$ cat src/rtl/flash_arbiter.sv
`default_nettype none
// ============================================================================
//  Module      : flash_arbiter
//  Description : Two-requester round-robin arbiter in front of a single flash
//                read engine. A granted read either completes when the engine
//                pulses mem_ready, or is aborted after TIMEOUT busy cycles.
//                Each transaction is followed by one GAP cycle with mem_en low
//                so that the engine can reset before the next grant.
//  Ports       : clk, reset (async, active-high)
//                r0_req/r0_addr -> r0_ack/r0_data/r0_err   requester 0
//                r1_req/r1_addr -> r1_ack/r1_data/r1_err   requester 1
//                mem_en/mem_addr -> engine, mem_ready/mem_data <- engine
//                busy  : arbiter is not idle
//                grant : requester currently or last served
//  Revision    : 1.0  initial release
// ============================================================================
module flash_arbiter #(
    parameter int TIMEOUT = 1024
) (
    input  logic        clk,
    input  logic        reset,
    input  logic        r0_req,
    input  logic [23:0] r0_addr,
    output logic        r0_ack,
    output logic [15:0] r0_data,
    output logic        r0_err,
    input  logic        r1_req,
    input  logic [23:0] r1_addr,
    output logic        r1_ack,
    output logic [15:0] r1_data,
    output logic        r1_err,
    output logic        mem_en,
    output logic [23:0] mem_addr,
    input  logic        mem_ready,
    input  logic [15:0] mem_data,
    output logic        busy,
    output logic        grant
);

    localparam int                    c_timer_w    = $clog2(TIMEOUT) + 1;
    localparam logic [c_timer_w-1:0]  c_timer_last = c_timer_w'(TIMEOUT - 1);

    localparam logic [1:0] c_st_idle = 2'd0;
    localparam logic [1:0] c_st_busy = 2'd1;
    localparam logic [1:0] c_st_gap  = 2'd2;

    logic [1:0]           r_state;
    logic [c_timer_w-1:0] r_timer;
    logic                 r_grant;
    logic                 r_mem_en;
    logic [23:0]          r_mem_addr;
    logic                 r_ack0, r_ack1;
    logic [15:0]          r_data0, r_data1;
    logic                 r_err0, r_err1;
    logic                 r_busy;

    logic [1:0]           w_state_nxt;
    logic [c_timer_w-1:0] w_timer_nxt;
    logic                 w_grant_nxt;
    logic                 w_mem_en_nxt;
    logic [23:0]          w_mem_addr_nxt;
    logic                 w_ack0_nxt, w_ack1_nxt;
    logic [15:0]          w_data0_nxt, w_data1_nxt;
    logic                 w_err0_nxt, w_err1_nxt;

    logic                 w_any_req;
    logic                 w_pick;
    logic                 w_done;
    logic [15:0]          w_result;

    assign w_any_req = r0_req | r1_req;
    // On a tie the side that was not served last wins; otherwise the lone requester.
    assign w_pick    = (r0_req & r1_req) ? ~r_grant : r1_req;
    // mem_ready has priority over the timeout when both land in the same cycle.
    assign w_done    = mem_ready | (r_timer == c_timer_last);
    assign w_result  = mem_ready ? mem_data : 16'h0000;

    // ------------------------------------------------------------------
    // State register (also registers every output)
    // ------------------------------------------------------------------
    always_ff @(posedge clk or posedge reset) begin
        if (reset) begin
            r_state    <= c_st_idle;
            r_timer    <= '0;
            r_grant    <= 1'b1;
            r_mem_en   <= 1'b0;
            r_mem_addr <= 24'h000000;
            r_ack0     <= 1'b0;
            r_ack1     <= 1'b0;
            r_data0    <= 16'h0000;
            r_data1    <= 16'h0000;
            r_err0     <= 1'b0;
            r_err1     <= 1'b0;
            r_busy     <= 1'b0;
        end else begin
            r_state    <= w_state_nxt;
            r_timer    <= w_timer_nxt;
            r_grant    <= w_grant_nxt;
            r_mem_en   <= w_mem_en_nxt;
            r_mem_addr <= w_mem_addr_nxt;
            r_ack0     <= w_ack0_nxt;
            r_ack1     <= w_ack1_nxt;
            r_data0    <= w_data0_nxt;
            r_data1    <= w_data1_nxt;
            r_err0     <= w_err0_nxt;
            r_err1     <= w_err1_nxt;
            r_busy     <= (w_state_nxt != c_st_idle);
        end
    end

    // ------------------------------------------------------------------
    // Next-state logic
    // ------------------------------------------------------------------
    always_comb begin
        w_state_nxt = r_state;
        case (r_state)
            c_st_idle: if (w_any_req) w_state_nxt = c_st_busy;
            c_st_busy: if (w_done)    w_state_nxt = c_st_gap;
            c_st_gap:                 w_state_nxt = c_st_idle;
            default:                  w_state_nxt = c_st_idle;
        endcase
    end

    // ------------------------------------------------------------------
    // Output logic (next values of the registered outputs)
    // ------------------------------------------------------------------
    always_comb begin
        w_timer_nxt    = r_timer;
        w_grant_nxt    = r_grant;
        w_mem_en_nxt   = 1'b0;
        w_mem_addr_nxt = r_mem_addr;
        w_ack0_nxt     = 1'b0;
        w_ack1_nxt     = 1'b0;
        w_data0_nxt    = r_data0;
        w_data1_nxt    = r_data1;
        w_err0_nxt     = r_err0;
        w_err1_nxt     = r_err1;
        case (r_state)
            c_st_idle: begin
                if (w_any_req) begin
                    w_grant_nxt    = w_pick;
                    w_mem_addr_nxt = w_pick ? r1_addr : r0_addr;
                    w_mem_en_nxt   = 1'b1;
                    w_timer_nxt    = '0;
                end
            end
            c_st_busy: begin
                if (w_done) begin
                    // Only the granted side's result registers move.
                    if (r_grant) begin
                        w_ack1_nxt  = 1'b1;
                        w_data1_nxt = w_result;
                        w_err1_nxt  = ~mem_ready;
                    end else begin
                        w_ack0_nxt  = 1'b1;
                        w_data0_nxt = w_result;
                        w_err0_nxt  = ~mem_ready;
                    end
                end else begin
                    w_mem_en_nxt = 1'b1;
                    w_timer_nxt  = r_timer + 1'b1;
                end
            end
            default: begin
                // GAP: mem_en stays low for one cycle
            end
        endcase
    end

    assign r0_ack   = r_ack0;
    assign r0_data  = r_data0;
    assign r0_err   = r_err0;
    assign r1_ack   = r_ack1;
    assign r1_data  = r_data1;
    assign r1_err   = r_err1;
    assign mem_en   = r_mem_en;
    assign mem_addr = r_mem_addr;
    assign busy     = r_busy;
    assign grant    = r_grant;

endmodule
`default_nettype wire

$ cat config.mk
export PLATFORM = ihp-sg13g2
export DESIGN_NAME = flash_arbiter
export DESIGN_NICKNAME = d
export VERILOG_FILES = /design/src/rtl/flash_arbiter.sv
export SDC_FILE = /design/constraint.sdc
export NUM_CORES = 1
export LEC_CHECK = 0
export ABC_CLOCK_PERIOD_IN_PS = 2400
export BUFFER_PORTS_ARGS = -buffer_cell sg13g2_buf_1
export CORE_MARGIN = 20
export CORE_UTILIZATION = 51
export DETAILED_ROUTE_END_ITERATION = 12
export HOLD_SLACK_MARGIN = 0.15
export PLACE_DENSITY = 0.82
export RECOVER_POWER = 100
export SLEW_MARGIN = 20
export SYNTH_ARGS = -nofsm -noshare
export SYNTH_HDL_FRONTEND = slang
export SYNTH_SLANG_ARGS = --single-unit
export TNS_END_PERCENT = 50
$ cat constraint.sdc
create_clock -name clk -period 2.4 [get_ports clk]
set_input_delay 0.48 -clock clk [delete_from_list [all_inputs] [get_ports clk]]
set_output_delay 0.48 -clock clk [all_outputs]
set_load 0.01 [all_outputs]
# --- After elaboration in Yosys (flattened, before gate mapping) ---
# Index checks and enable logic that the tools add are counted.
totals:
  elab_cells: 47
  regBits: 76
  inputBits: 69
  output_inout_bits: 63
classes:
  bitwise: 5
  muxes: 18
  add_sub_neg: 1
  eq_ne: 4
  reduce_logical: 7
ops:
  columns: ["operator", "n"]
  rows:
  - ["2-to-1 mux 24 bit", 1]
  - ["2-to-1 mux 11 bit", 2]
  - ["one-hot mux 11 bit (2 select lines)", 1]
  - ["2-to-1 mux 16 bit", 1]
  - ["adder 11 x 1 -> 11 bit, second input constant", 1]
  - ["equality test 11 x 10 -> 1 bit, second input constant", 1]
  - ["2-to-1 mux 1 bit", 9]
  - ["AND reduction 3 bit", 3]
  - ["2-to-1 mux 2 bit", 2]
  - ["inequality test 2 bit, second input constant", 2]
  - ["one-hot mux 2 bit (2 select lines)", 1]
  - ["nonzero test 2 bit", 2]
  - ["equality test 2 x 1 -> 1 bit, second input constant", 1]
  - ["logical NOT 2 bit", 1]
  - ["inverter 1 bit", 2]
  - ["OR 1 bit", 2]
  - ["one-hot mux 1 bit (2 select lines)", 1]
  - ["AND reduction 2 bit", 1]
  - ["bitwise AND 1 bit", 1]

# --- Longest topological paths before layout ---
# Gate-level depths: netlist (run 1).
depth:
  depth_word: 5
  mapped_depth: 7
  ltp_nobuf: 5

# --- Worst setup path before layout (run 1) ---
# Ideal clock, no wire load.
synth_path:
  kind: "input-to-reg"
  from: "in r0_req"
  to: "reg r_mem_addr[10] (netlist: mem_addr[10])"
  path_buffers: 2
  required_time_ns: 2.278
  arrival_time_ns: 1.275
  setup_time_ns: 0.122
  path_slack_ns: 1.003
  cell_stages: 6
  cell_sequence: "inv_1 o21ai_1 buf_1 buf_1 mux2_1 mux2_1"
synth_via:
  elab_chain_len: 3
  elab_cells_between_ends: 5
  classes_between: "mux: 2; bitwise: 2; reduce/logical: 1"
synth_rtl:
  columns: ["item", "line_no", "text"]
  rows:
  - ["from (decl)", "22", "input logic r0_req,"]
  - ["bitwise AND 1 bit", "73", "assign w_pick = (r0_req & r1_req) ? ~r_grant : r1_req;"]
  - ["2-to-1 mux 1 bit", "73", null]
  - ["2-to-1 mux 24 bit", "142", "w_mem_addr_nxt = w_pick ? r1_addr : r0_addr;"]
  - ["to (signal assigned)", "100", "r_mem_addr <= w_mem_addr_nxt;"]
  - ["to (decl)", "51", "logic [23:0] r_mem_addr;"]
# Several ways; a longest one is shown, not always the timed one.
# A chain may end at the register's enable or synchronous reset.

# --- Worst setup path after layout (run 1) ---
layout_path:
  from: "reg r_timer[4]"
  to: "reg r_data1[2] (netlist: r1_data[2])"
layout_via:
  elab_chain_len: 3
layout_rtl:
  columns: ["item", "line_no", "text"]
  rows:
  - ["from (decl)", "48", "logic [c_timer_w-1:0] r_timer;"]
  - ["from (signal assigned)", "97", "r_timer <= w_timer_nxt;"]
  - ["equality test 11 x 10 -> 1 bit", "75", "assign w_done = mem_ready | (r_timer == c_timer_last);"]
  - ["OR 1 bit", "75", null]
  - ["AND reduction 3 bit (no line)", null, null]
  - ["to (signal assigned)", "104", "r_data1 <= w_data1_nxt;"]
  - ["to (decl)", "53", "logic [15:0] r_data0, r_data1;"]
# Every way passes these cells.

==> impl_metrics.yaml, run 1 <==
outcome:
  outcome: "complete, but fails checks"
  failed_checks: "max-fanout violations"
setup_path:
  path_cells: "nand4_1 > nor4_2 > buf_1 > o21ai_1 > buf_1 > a21o_1"
  end_kind: "flip-flop"
  critical_path_arrival_ps: 1760
  crit_buf_inv: 2
  critPathSlowestCell: "sg13g2_nand4_1"
  regToRegSetupSlack_ps: 850
  worst_setup_path_start_kind: "flip-flop"
  critPathMaxStageDelay_ps: 300
  worst_setup_path_type: "flip-flop to flip-flop"
  critPathTopFamily: "simple AND/OR/NAND/NOR gates"
  worstPathMaxFanout: 8
  critical-path-top-cell-by-count: "sg13g2_buf_1"
  worstPathRequired_ps: 2610
pwr:
  switching_share_pct: 23.6
  total_switching_power_mw: 1.05
  leakagePower_nw: 300
  pwr_density_cell_nw_per_um2: 572
  internal-power_mw: 3.41
  ir_drop_uv: 6740
  clockPowerShare_pct: 18.6
  power_frac_seq_pct: 58.2
  combinationalPowerShare_pct: 23.1
drt:
  route.detailed.vias_per_inst: 5.93
  routed_wire_length_per_instance_microns: 28.8
  post-route-drc-count: 0
  metal4WireLength_microns: 275
  route.vias.total: 2871
  dr_wl_metal3_microns: 6180
  initialDrtViolationCount: 123
  drt_wl_total_microns: 13900
  detail_route.first_pass.iterations: 4
  detail-route-antenna-nets: 0
  wirelength_metal2_microns: 7470
die:
  core_region_area_sq_um: 11800
  start_util_pct: 53.9
  ios: 132
  dieArea_sq_um: 23000
  die_width_microns: 152
  floorplan.tapcells: 0
  die-height_microns: 152
  floorplan.rows: 28
yosys:
  synth_largest_type_area_fraction_pct: 57.8
  syn_nets: 382
  post_synth_main_area_contributors: "sg13g2_dfrbpq_1 58%, sg13g2_mux2_1 15%, sg13g2_a21o_1 7.2%, sg13g2_nor2_1 5.1%, sg13g2_nand2_1 2.4%"
  mappedNetlistArea_sq_um: 6360
  synth_top_cell_by_area: "sg13g2_dfrbpq_1"
  avgSynthCellArea_sq_um: 20.3
  postSynthCellCount: 313
  synth.lib_cells_used.distinct: 29
  synth-seq-cells: 75
  synth-warning-count: 1
  seq_area_frac_synth_pct: 57.8
sta:
  final_min_period_over_clock_period_pct: 64.4
  unrepaired_setup_endpoints_after_global_routing: "false"
  worst_clock_skew_ps: 3.12
  max-slew-margin-rel_pct: 79.1
  setup_viol: 0
  finalMaxSlewViolations: 0
  finalHoldViolCount: 0
  number_of_max_fanout_violations_in_the_final_report: 1
  final.min_clock_period_ps: 1550
  max_slew.worst_pin.slew_ps: 525
  achievable-frequency_mhz: 647
  fin_setup_tns_ps: 0
grt:
  grtUsageTotal_pct: 8.45
  grt_antenna_before_repair: 0
  vias_in_the_first_global_route: 3071
  grt_first_pass_wirelength_microns: 21900
  grt_overflow: 0
  grt_max_degree: 17
flow_run:
  max_cap_violations: 0
place:
  place_congestion: 0.592
  placed_cells: 462
  hpwl_microns: 11400
  placed_area_sq_um: 7400
  buffer_ports.inserted: 131
cts:
  cts_setup_buffers: 0
  cts_buffers: 17
  cts_htree_levels: 4
  cts_resized: 0
  tritoncts_num_sinks: 75
  tritoncts_clock_tree: "done"
  cts-root-to-sink-buffers: 2
  cts.reportedPaths.clkPinSlew_ps: 30
  root_buffer: "sg13g2_buf_4"
  worst_skew_pair.late_latency_ps: 330
  holdBufCountCts: 0
layout:
  fillCellCount: 556
  layout-drive-gt1-share_pct: 4.34
  design.final.nets: 550
  synthToLayoutAreaGrowth_pct: 22.8
  num_antenna_cells: 0
  register_area_sq_um: 3670
  final_core_utilization_pct: 66.2
  final_area_sq_um: 7810
  final_cell_count_no_fill: 484
  multiInputGateArea_sq_um: 2440
worst_hold_path:
  hp-class: "flip-flop to flip-flop"
==> worst paths after layout <==
check | cells past startpoint | from | to
max in group asynchronous | 4 | reset | r0_data[15]
min in group asynchronous | 2 | reset | r_timer[4]
worst max-delay path | 6 | r_timer[4] | r1_data[2]
worst max register to register | 6 | r_timer[4] | r1_data[2]
worst min-delay path | 1 | r_timer[10] | r_timer[10]
worst min register to register | 1 | r_timer[10] | r_timer[10]
==> cell usage after synthesis <==
cell,number
sg13g2_a221oi_1,1
sg13g2_and3_1,1
sg13g2_dfrbpq_1,75
sg13g2_or4_2,2
sg13g2_or2_2,1
sg13g2_a22oi_1,5
sg13g2_nor2b_1,2
sg13g2_buf_1,13
sg13g2_and2_1,2
sg13g2_nor4_2,1
sg13g2_nor2_1,45
sg13g2_inv_2,1
sg13g2_or3_1,1
sg13g2_or2_1,2
sg13g2_mux2_1,51
sg13g2_buf_4,2
sg13g2_a21o_1,36
sg13g2_nand3_1,3
sg13g2_a21oi_1,8
sg13g2_nand2_1,21
sg13g2_buf_8,2
sg13g2_nand4_1,4
sg13g2_inv_1,12
sg13g2_and4_1,1
sg13g2_nand2b_1,2
sg13g2_nor4_1,2
sg13g2_o21ai_1,9
sg13g2_nor3_1,5
sg13g2_nand3b_1,3
==> stage by stage <==
stage	hold slack, ps	total power [mW]	setup slack [ps]
2_1_floorplan	256	3.21	408
3_3_place_gp	273	3.62	719
3_5_place_dp	275	3.67	677
4_1_cts	284	4.51	858
5_1_grt	298	4.69	736
6_report	279	4.47	853
==> final cells by class <==
| type | count | share of cell area, % |
|---|---|---|
| clock buffer | 17 | 5.02 |
| clock inverter | 5 | 0.349 |
| inverter | 13 | 0.906 |
| multi-input combinational | 208 | 31.2 |
| sequential | 75 | 47.1 |
| timing repair buffer | 166 | 15.4 |
==> cells by family after synthesis <==
kind of cell / Yosys count / share of synthesized area [%]
simple gates: 98 / 13.1
compound gates: 59 / 10.7
flops: 75 / 57.8
buf+inv: 30 / 3.83
mux: 51 / 14.6
==> power by group through the flow <==
stage | sequential [mW] | combinational [mW] | clock [mW]
after floorplan | 2.67 | 0.532 | 0
after global placement | 2.60 | 1.02 | 0
after detailed placement | 2.62 | 1.05 | 0
after CTS | 2.60 | 1.06 | 0.847
after global routing | 2.65 | 1.14 | 0.899
final | 2.60 | 1.03 | 0.833
==> sequential cells by signal, indices dropped and copies added, names as in the netlist <==
name      cells
r0_data      16
busy          1
r0_ack        1
mem_addr     24
r_timer      11
r_state       2
r1_data      16
grant         1
r1_ack        1
r0_err        1
r1_err        1
==> routing by layer <==
metal | share of wire (%) | global-route usage (%)
Metal2 | 54 | 21.6
Metal5 | 0 | 0
Metal3 | 44 | 13.2
Metal4 | 2.0 | 0
==> layout by cell type, fill, tap and decap left out, types with 3 or more instances in the layout <==
master and n:
sg13g2_a22oi_1 5, sg13g2_a21oi_1 8, sg13g2_nor2_1 45, sg13g2_nor3_1 5
sg13g2_nand3_1 3, sg13g2_nand3b_1 3, sg13g2_nand4_1 4, sg13g2_buf_8 16
sg13g2_o21ai_1 9, sg13g2_nand2_1 21, sg13g2_dfrbpq_1 75, sg13g2_buf_1 166
sg13g2_inv_1 18, sg13g2_a21o_1 36, sg13g2_mux2_1 51
No activity file was read; power rests on OpenSTA's default activity.
==> inputs of run 2 (changes only) <==
- ABC_CLOCK_PERIOD_IN_PS: 2400 -> 1250
- CORE_UTILIZATION: 51 -> 46
- PLACE_DENSITY: 0.82 -> 0.78
- clock period: 2.4 -> 1.25 ns (I/O delays scaled with it)
==> impl_metrics.yaml, run 2 (synthesis results as in run 1) <==
outcome:
  outcome: "complete, but fails checks"
  failed_checks: "max-fanout violations"
drt:
  detail-route-antenna-nets: 0
  detail_route.first_pass.iterations: 4
  dr_wl_metal3_microns: 6440
  metal4WireLength_microns: 121
  route.vias.total: 2938
  initialDrtViolationCount: 87
  drt_wl_total_microns: 14100
  routed_wire_length_per_instance_microns: 27.3
  post-route-drc-count: 0
  route.detailed.vias_per_inst: 5.70
  wirelength_metal2_microns: 7520
cts:
  tritoncts_num_sinks: 75
  root_buffer: "sg13g2_buf_4"
  worst_skew_pair.late_latency_ps: 330
  tritoncts_clock_tree: "done"
  cts-root-to-sink-buffers: 2
  cts_htree_levels: 4
  cts_buffers: 17
  cts.reportedPaths.clkPinSlew_ps: 30
die:
  core_region_area_sq_um: 13300
  die-height_microns: 158
  ios: 132
  die_width_microns: 158
  dieArea_sq_um: 24800
  start_util_pct: 47.9
  floorplan.tapcells: 0
  floorplan.rows: 30
sta:
  unrepaired_setup_endpoints_after_global_routing: "false"
  achievable-frequency_mhz: 840
  max-slew-margin-rel_pct: 90.0
  worst_clock_skew_ps: 3.29
  finalHoldViolCount: 0
  final_min_period_over_clock_period_pct: 95.2
  whs_ps: 164
  max_slew.worst_pin.slew_ps: 251
  final.min_clock_period_ps: 1190
  finalMaxSlewViolations: 0
  setup_viol: 0
  number_of_max_fanout_violations_in_the_final_report: 1
setup_path:
  critPathMaxStageDelay_ps: 210
  worst_setup_path_start_kind: "flip-flop"
  critPathTopFamily: "simple AND/OR/NAND/NOR gates"
  path_cells: "nand4_1 > nor4_2 > buf_2 > o21ai_1 > buf_4 > buf_4 > a21o_1"
  worst-path-stages: 7
  critical-path-top-cell-by-count: "sg13g2_buf_4"
  worst-r2r-cell-count: 7
  crit_buf_inv: 3
  critical_path_arrival_ps: 1400
  worstPathMaxFanout: 8
  end_kind: "flip-flop"
  worstPathRequired_ps: 1460
  worst_setup_path_type: "flip-flop to flip-flop"
  critPathSlowestCell: "sg13g2_dfrbpq_1"
layout:
  design.final.nets: 581
  synthToLayoutAreaGrowth_pct: 28.2
  largest_register_ff_count: 24
  layout-drive-gt1-share_pct: 6.41
  final_core_utilization_pct: 61.4
  layout.cells.most_common: "sg13g2_buf_1"
  num_antenna_cells: 0
  mostFrequentLayoutCells: "179 x sg13g2_buf_1, 75 x sg13g2_dfrbpq_1, 51 x sg13g2_mux2_1"
place:
  hpwl_microns: 11400
  place_congestion: 0.492
  buffer_ports.inserted: 131
worst_hold_path:
  whs_path_depth: 4
  hp-class: "primary input to flip-flop"
grt:
  grt_overflow: 0
  grt_first_pass_wirelength_microns: 21200
  vias_in_the_first_global_route: 3196
  grtUsageTotal_pct: 7.70
  grt_max_degree: 17
  grt_antenna_before_repair: 0
pwr:
  pwr_density_cell_nw_per_um2: 1070
  ir_drop_uv: 16000
  leakagePower_nw: 374
flow_run:
  max_cap_violations: 0
## run 2: changes by cell type in the layout (fill, tap and decap cells not counted), moves of 3 or more
cell	previous run	this run
sg13g2_buf_1	166	179
sg13g2_buf_2	0	7
sg13g2_buf_4	1	4
sg13g2_dlygate4sd3_1	0	7
## run 2: routing by layer
layer	vias to the layer above	share of wire [%]	track usage [%]
Metal3	25	46	12.5
Metal1	1545	-	-
Metal2	1368	53	19.1
Metal4	0	0.86	0
Metal5	-	0	0
## run 2: path summary, 6_finish.rpt
check	startpoint	end	slack [ps]
worst min-delay path	mem_data[3]	r1_data[3]	160
min in group asynchronous	reset	r_timer[0]	260
worst min register to register	r_timer[10]	r_timer[10]	290
max in group asynchronous	reset	mem_addr[4]	450
worst max-delay path	r_timer[6]	r0_data[6]	60
worst max register to register	r_timer[6]	r0_data[6]	60
## run 2: repair_timing
item,4_1_cts,5_1_grt
pin swaps,1,1
setup buffers,0,2
endpoints found under the hold margin,9,0
gates cloned,0,0
setup endpoints to repair,2,25
hold buffers,7,0
gates resized for setup,0,2
## run 2: area by class of cell
cell class	instances	area (sq um)
sequential	75	3670
timing repair buffer	197	1540
multi-input combinational	208	2440
inverter	13	72.6
clock inverter	5	27.2
fill	661	5130
clock buffer	17	392
## run 2: tightest hold or removal path, stage by stage
cell and delay [ps]:
sg13g2_buf_1 50, sg13g2_nand2_1 50, sg13g2_nor2_1 40, sg13g2_a21o_1 70
## run 2: through the flow
| stage | area [sq um] | worst slack (ps) | TNS, ps | power (mW) | std cells |
|---|---|---|---|---|---|
| floorplan | 6360 | 38.9 | 0 | 6.15 | 313 |
| detailed placement | 7630 | -2.93 | -2.93 | 7.15 | 484 |
| global placement | 7630 | 68.4 | 0 | 7.05 | 484 |
| finish | 8150 | 60.1 | 0 | 8.69 | 515 |
| global route | 8150 | 3.48 | 0 | 9.11 | 515 |
| CTS | 8170 | 13.8 | 0 | 8.79 | 513 |
## run 2: power breakdown
part	switching [mW]	internal, mW
clock network	0.638	0.975
registers	0.331	4.61
logic	1.08	1.05
==> inputs of run 3 (changes only) <==
==> constraint.sdc (replaced) <==
create_clock -name clk -period 1.25 [get_ports clk]
set_input_delay 0.3125 -clock clk [delete_from_list [all_inputs] [get_ports clk]]
set_output_delay 0.3125 -clock clk [all_outputs]
set_load 0.01 [all_outputs]
==> impl_metrics.yaml, run 3 (synthesis results as in run 1) <==
drt:
  metal4WireLength_microns: 375
  detail_route.first_pass.iterations: 4
  route.detailed.vias_per_inst: 5.81
  dr_wl_metal3_microns: 6500
  wirelength_metal2_microns: 7810
  initialDrtViolationCount: 132
  drt_wl_total_microns: 14700
  detail-route-antenna-nets: 0
  post-route-drc-count: 0
  route.vias.total: 2955
  routed_wire_length_per_instance_microns: 28.9
setup_path:
  worstPathMaxFanout: 7
  critPathMaxStageDelay_ps: 250
  worst-r2r-cell-count: 6
  regToRegSetupSlack_ps: 80
  worstPathRequired_ps: 1470
  crit_buf_inv: 2
  worstReg2RegStart: "r_timer[9]"
  worst_setup_path_start_kind: "flip-flop"
  path_cells: "nand3b_1 > nor4_2 > o21ai_1 > buf_4 > buf_1 > a21o_1"
  end_kind: "flip-flop"
  critPathSlowestCell: "sg13g2_nor4_2"
  critical_path_arrival_ps: 1390
  critPathTopFamily: "simple AND/OR/NAND/NOR gates"
  worst_setup_path_type: "flip-flop to flip-flop"
  timing.rr.end: "r0_data[11]"
grt:
  grt_antenna_before_repair: 0
  grt_overflow: 0
  vias_in_the_first_global_route: 3099
  grtUsageTotal_pct: 7.97
  grt_max_degree: 17
  grt_first_pass_wirelength_microns: 21600
sta:
  setup_viol: 0
  number_of_max_fanout_violations_in_the_final_report: 1
  finalHoldViolCount: 0
  finalMaxSlewViolations: 0
  final.min_clock_period_ps: 1170
  achievable-frequency_mhz: 852
  max-slew-margin-rel_pct: 90.3
  whs_ps: 214
  max_slew.worst_pin.slew_ps: 243
  final_min_period_over_clock_period_pct: 93.8
  worst_clock_skew_ps: 3.65
place:
  placed_area_sq_um: 7730
  buffer_ports.inserted: 131
  place_congestion: 0.492
  hpwl_microns: 11900
cts:
  cts_htree_levels: 4
  cts_buffers: 17
  root_buffer: "sg13g2_buf_4"
  tritoncts_clock_tree: "done"
  cts-root-to-sink-buffers: 2
  tritoncts_num_sinks: 75
  worst_skew_pair.late_latency_ps: 330
  holdBufCountCts: 0
  cts.reportedPaths.clkPinSlew_ps: 30
pwr:
  ir_drop_uv: 20900
  leakagePower_nw: 374
  pwr_density_cell_nw_per_um2: 1080
die:
  start_util_pct: 47.9
  die-height_microns: 158
  core_region_area_sq_um: 13300
  floorplan.tapcells: 0
  ios: 132
  die_width_microns: 158
  floorplan.rows: 30
  dieArea_sq_um: 24800
layout:
  num_antenna_cells: 0
  mostFrequentLayoutCells: "179 x sg13g2_buf_1, 72 x sg13g2_dfrbpq_1, 51 x sg13g2_mux2_1"
  layout-drive-gt1-share_pct: 7.47
  design.final.nets: 575
  final_area_sq_um: 8100
  synthToLayoutAreaGrowth_pct: 27.5
  layout.cells.most_common: "sg13g2_buf_1"
  largest_register_ff_count: 24
worst_hold_path:
  min_delay_worst_endpoint: "r1_data[14]"
  hp-class: "primary input to flip-flop"
  whs_path_depth: 4
  holdCritStartpoint: "mem_data[14]"
outcome:
  failed_checks: "max-fanout violations"
  outcome: "complete, but fails checks"
flow_run:
  max_cap_violations: 0
[run 3: worst max path at each step]
stage                     from      endpoint  slack [ps]  depth (start not counted)
finish              r_timer[9]   r0_data[11]          80                          6
global route        r_timer[6]   r0_data[11]          -3                          6
CTS                 r_timer[5]    r1_data[9]          40                          5
detailed placement  r_timer[5]    r1_data[8]          50                          5
global placement        r0_req   mem_addr[2]          80                          7
floorplan               r0_req  mem_addr[10]          20                          6
[run 3: area by class of cell]
class	instances	area, sq um
clock buffer	17	392
clock inverter	5	27.2
fill	682	5180
inverter	13	72.6
multi-input combinational	208	2440
sequential	75	3680
timing repair buffer	191	1490
[run 3: worst reg2reg max path, stage delays in order (launching register included)]
cell and delay [ps]:
sg13g2_dfrbpq_2 200, sg13g2_nand3b_1 160, sg13g2_nor4_2 250, sg13g2_o21ai_1 120
sg13g2_buf_4 120, sg13g2_buf_1 90, sg13g2_a21o_1 120
[run 3: repair_timing]
item,in CTS,in global routing
setup buffers,0,2
setup endpoints to repair,0,30
resized for setup,0,7
[run 3: where the power goes]
part	switching (mW)	total, mW	internal (mW)
logic	1.09	2.16	1.07
registers	0.328	4.94	4.61
clock network	0.640	1.62	0.975
[run 3: layer usage]
| metal | GRT usage (%) | vias up | share of wire (%) |
|---|---|---|---|
| Metal1 | - | 1540 | - |
| Metal2 | 20.6 | 1348 | 53 |
| Metal3 | 12.3 | 67 | 44 |
| Metal4 | 0 | 0 | 2.6 |
| Metal5 | 0 | - | 0 |
[run 3: metrics by stage]
step	worst slack, ps	util (%)	TNS (ps)	std cells	power [mW]
after global placement	78.4	58.2	0	485	7.09
final	76.9	61.0	0	509	8.72
after detailed placement	46.0	58.2	0	485	7.19
after CTS	35.9	61.3	0	507	8.81
after global routing	-2.67	61.0	-2.67	509	9.14
after floorplan	20.7	-	0	313	6.15
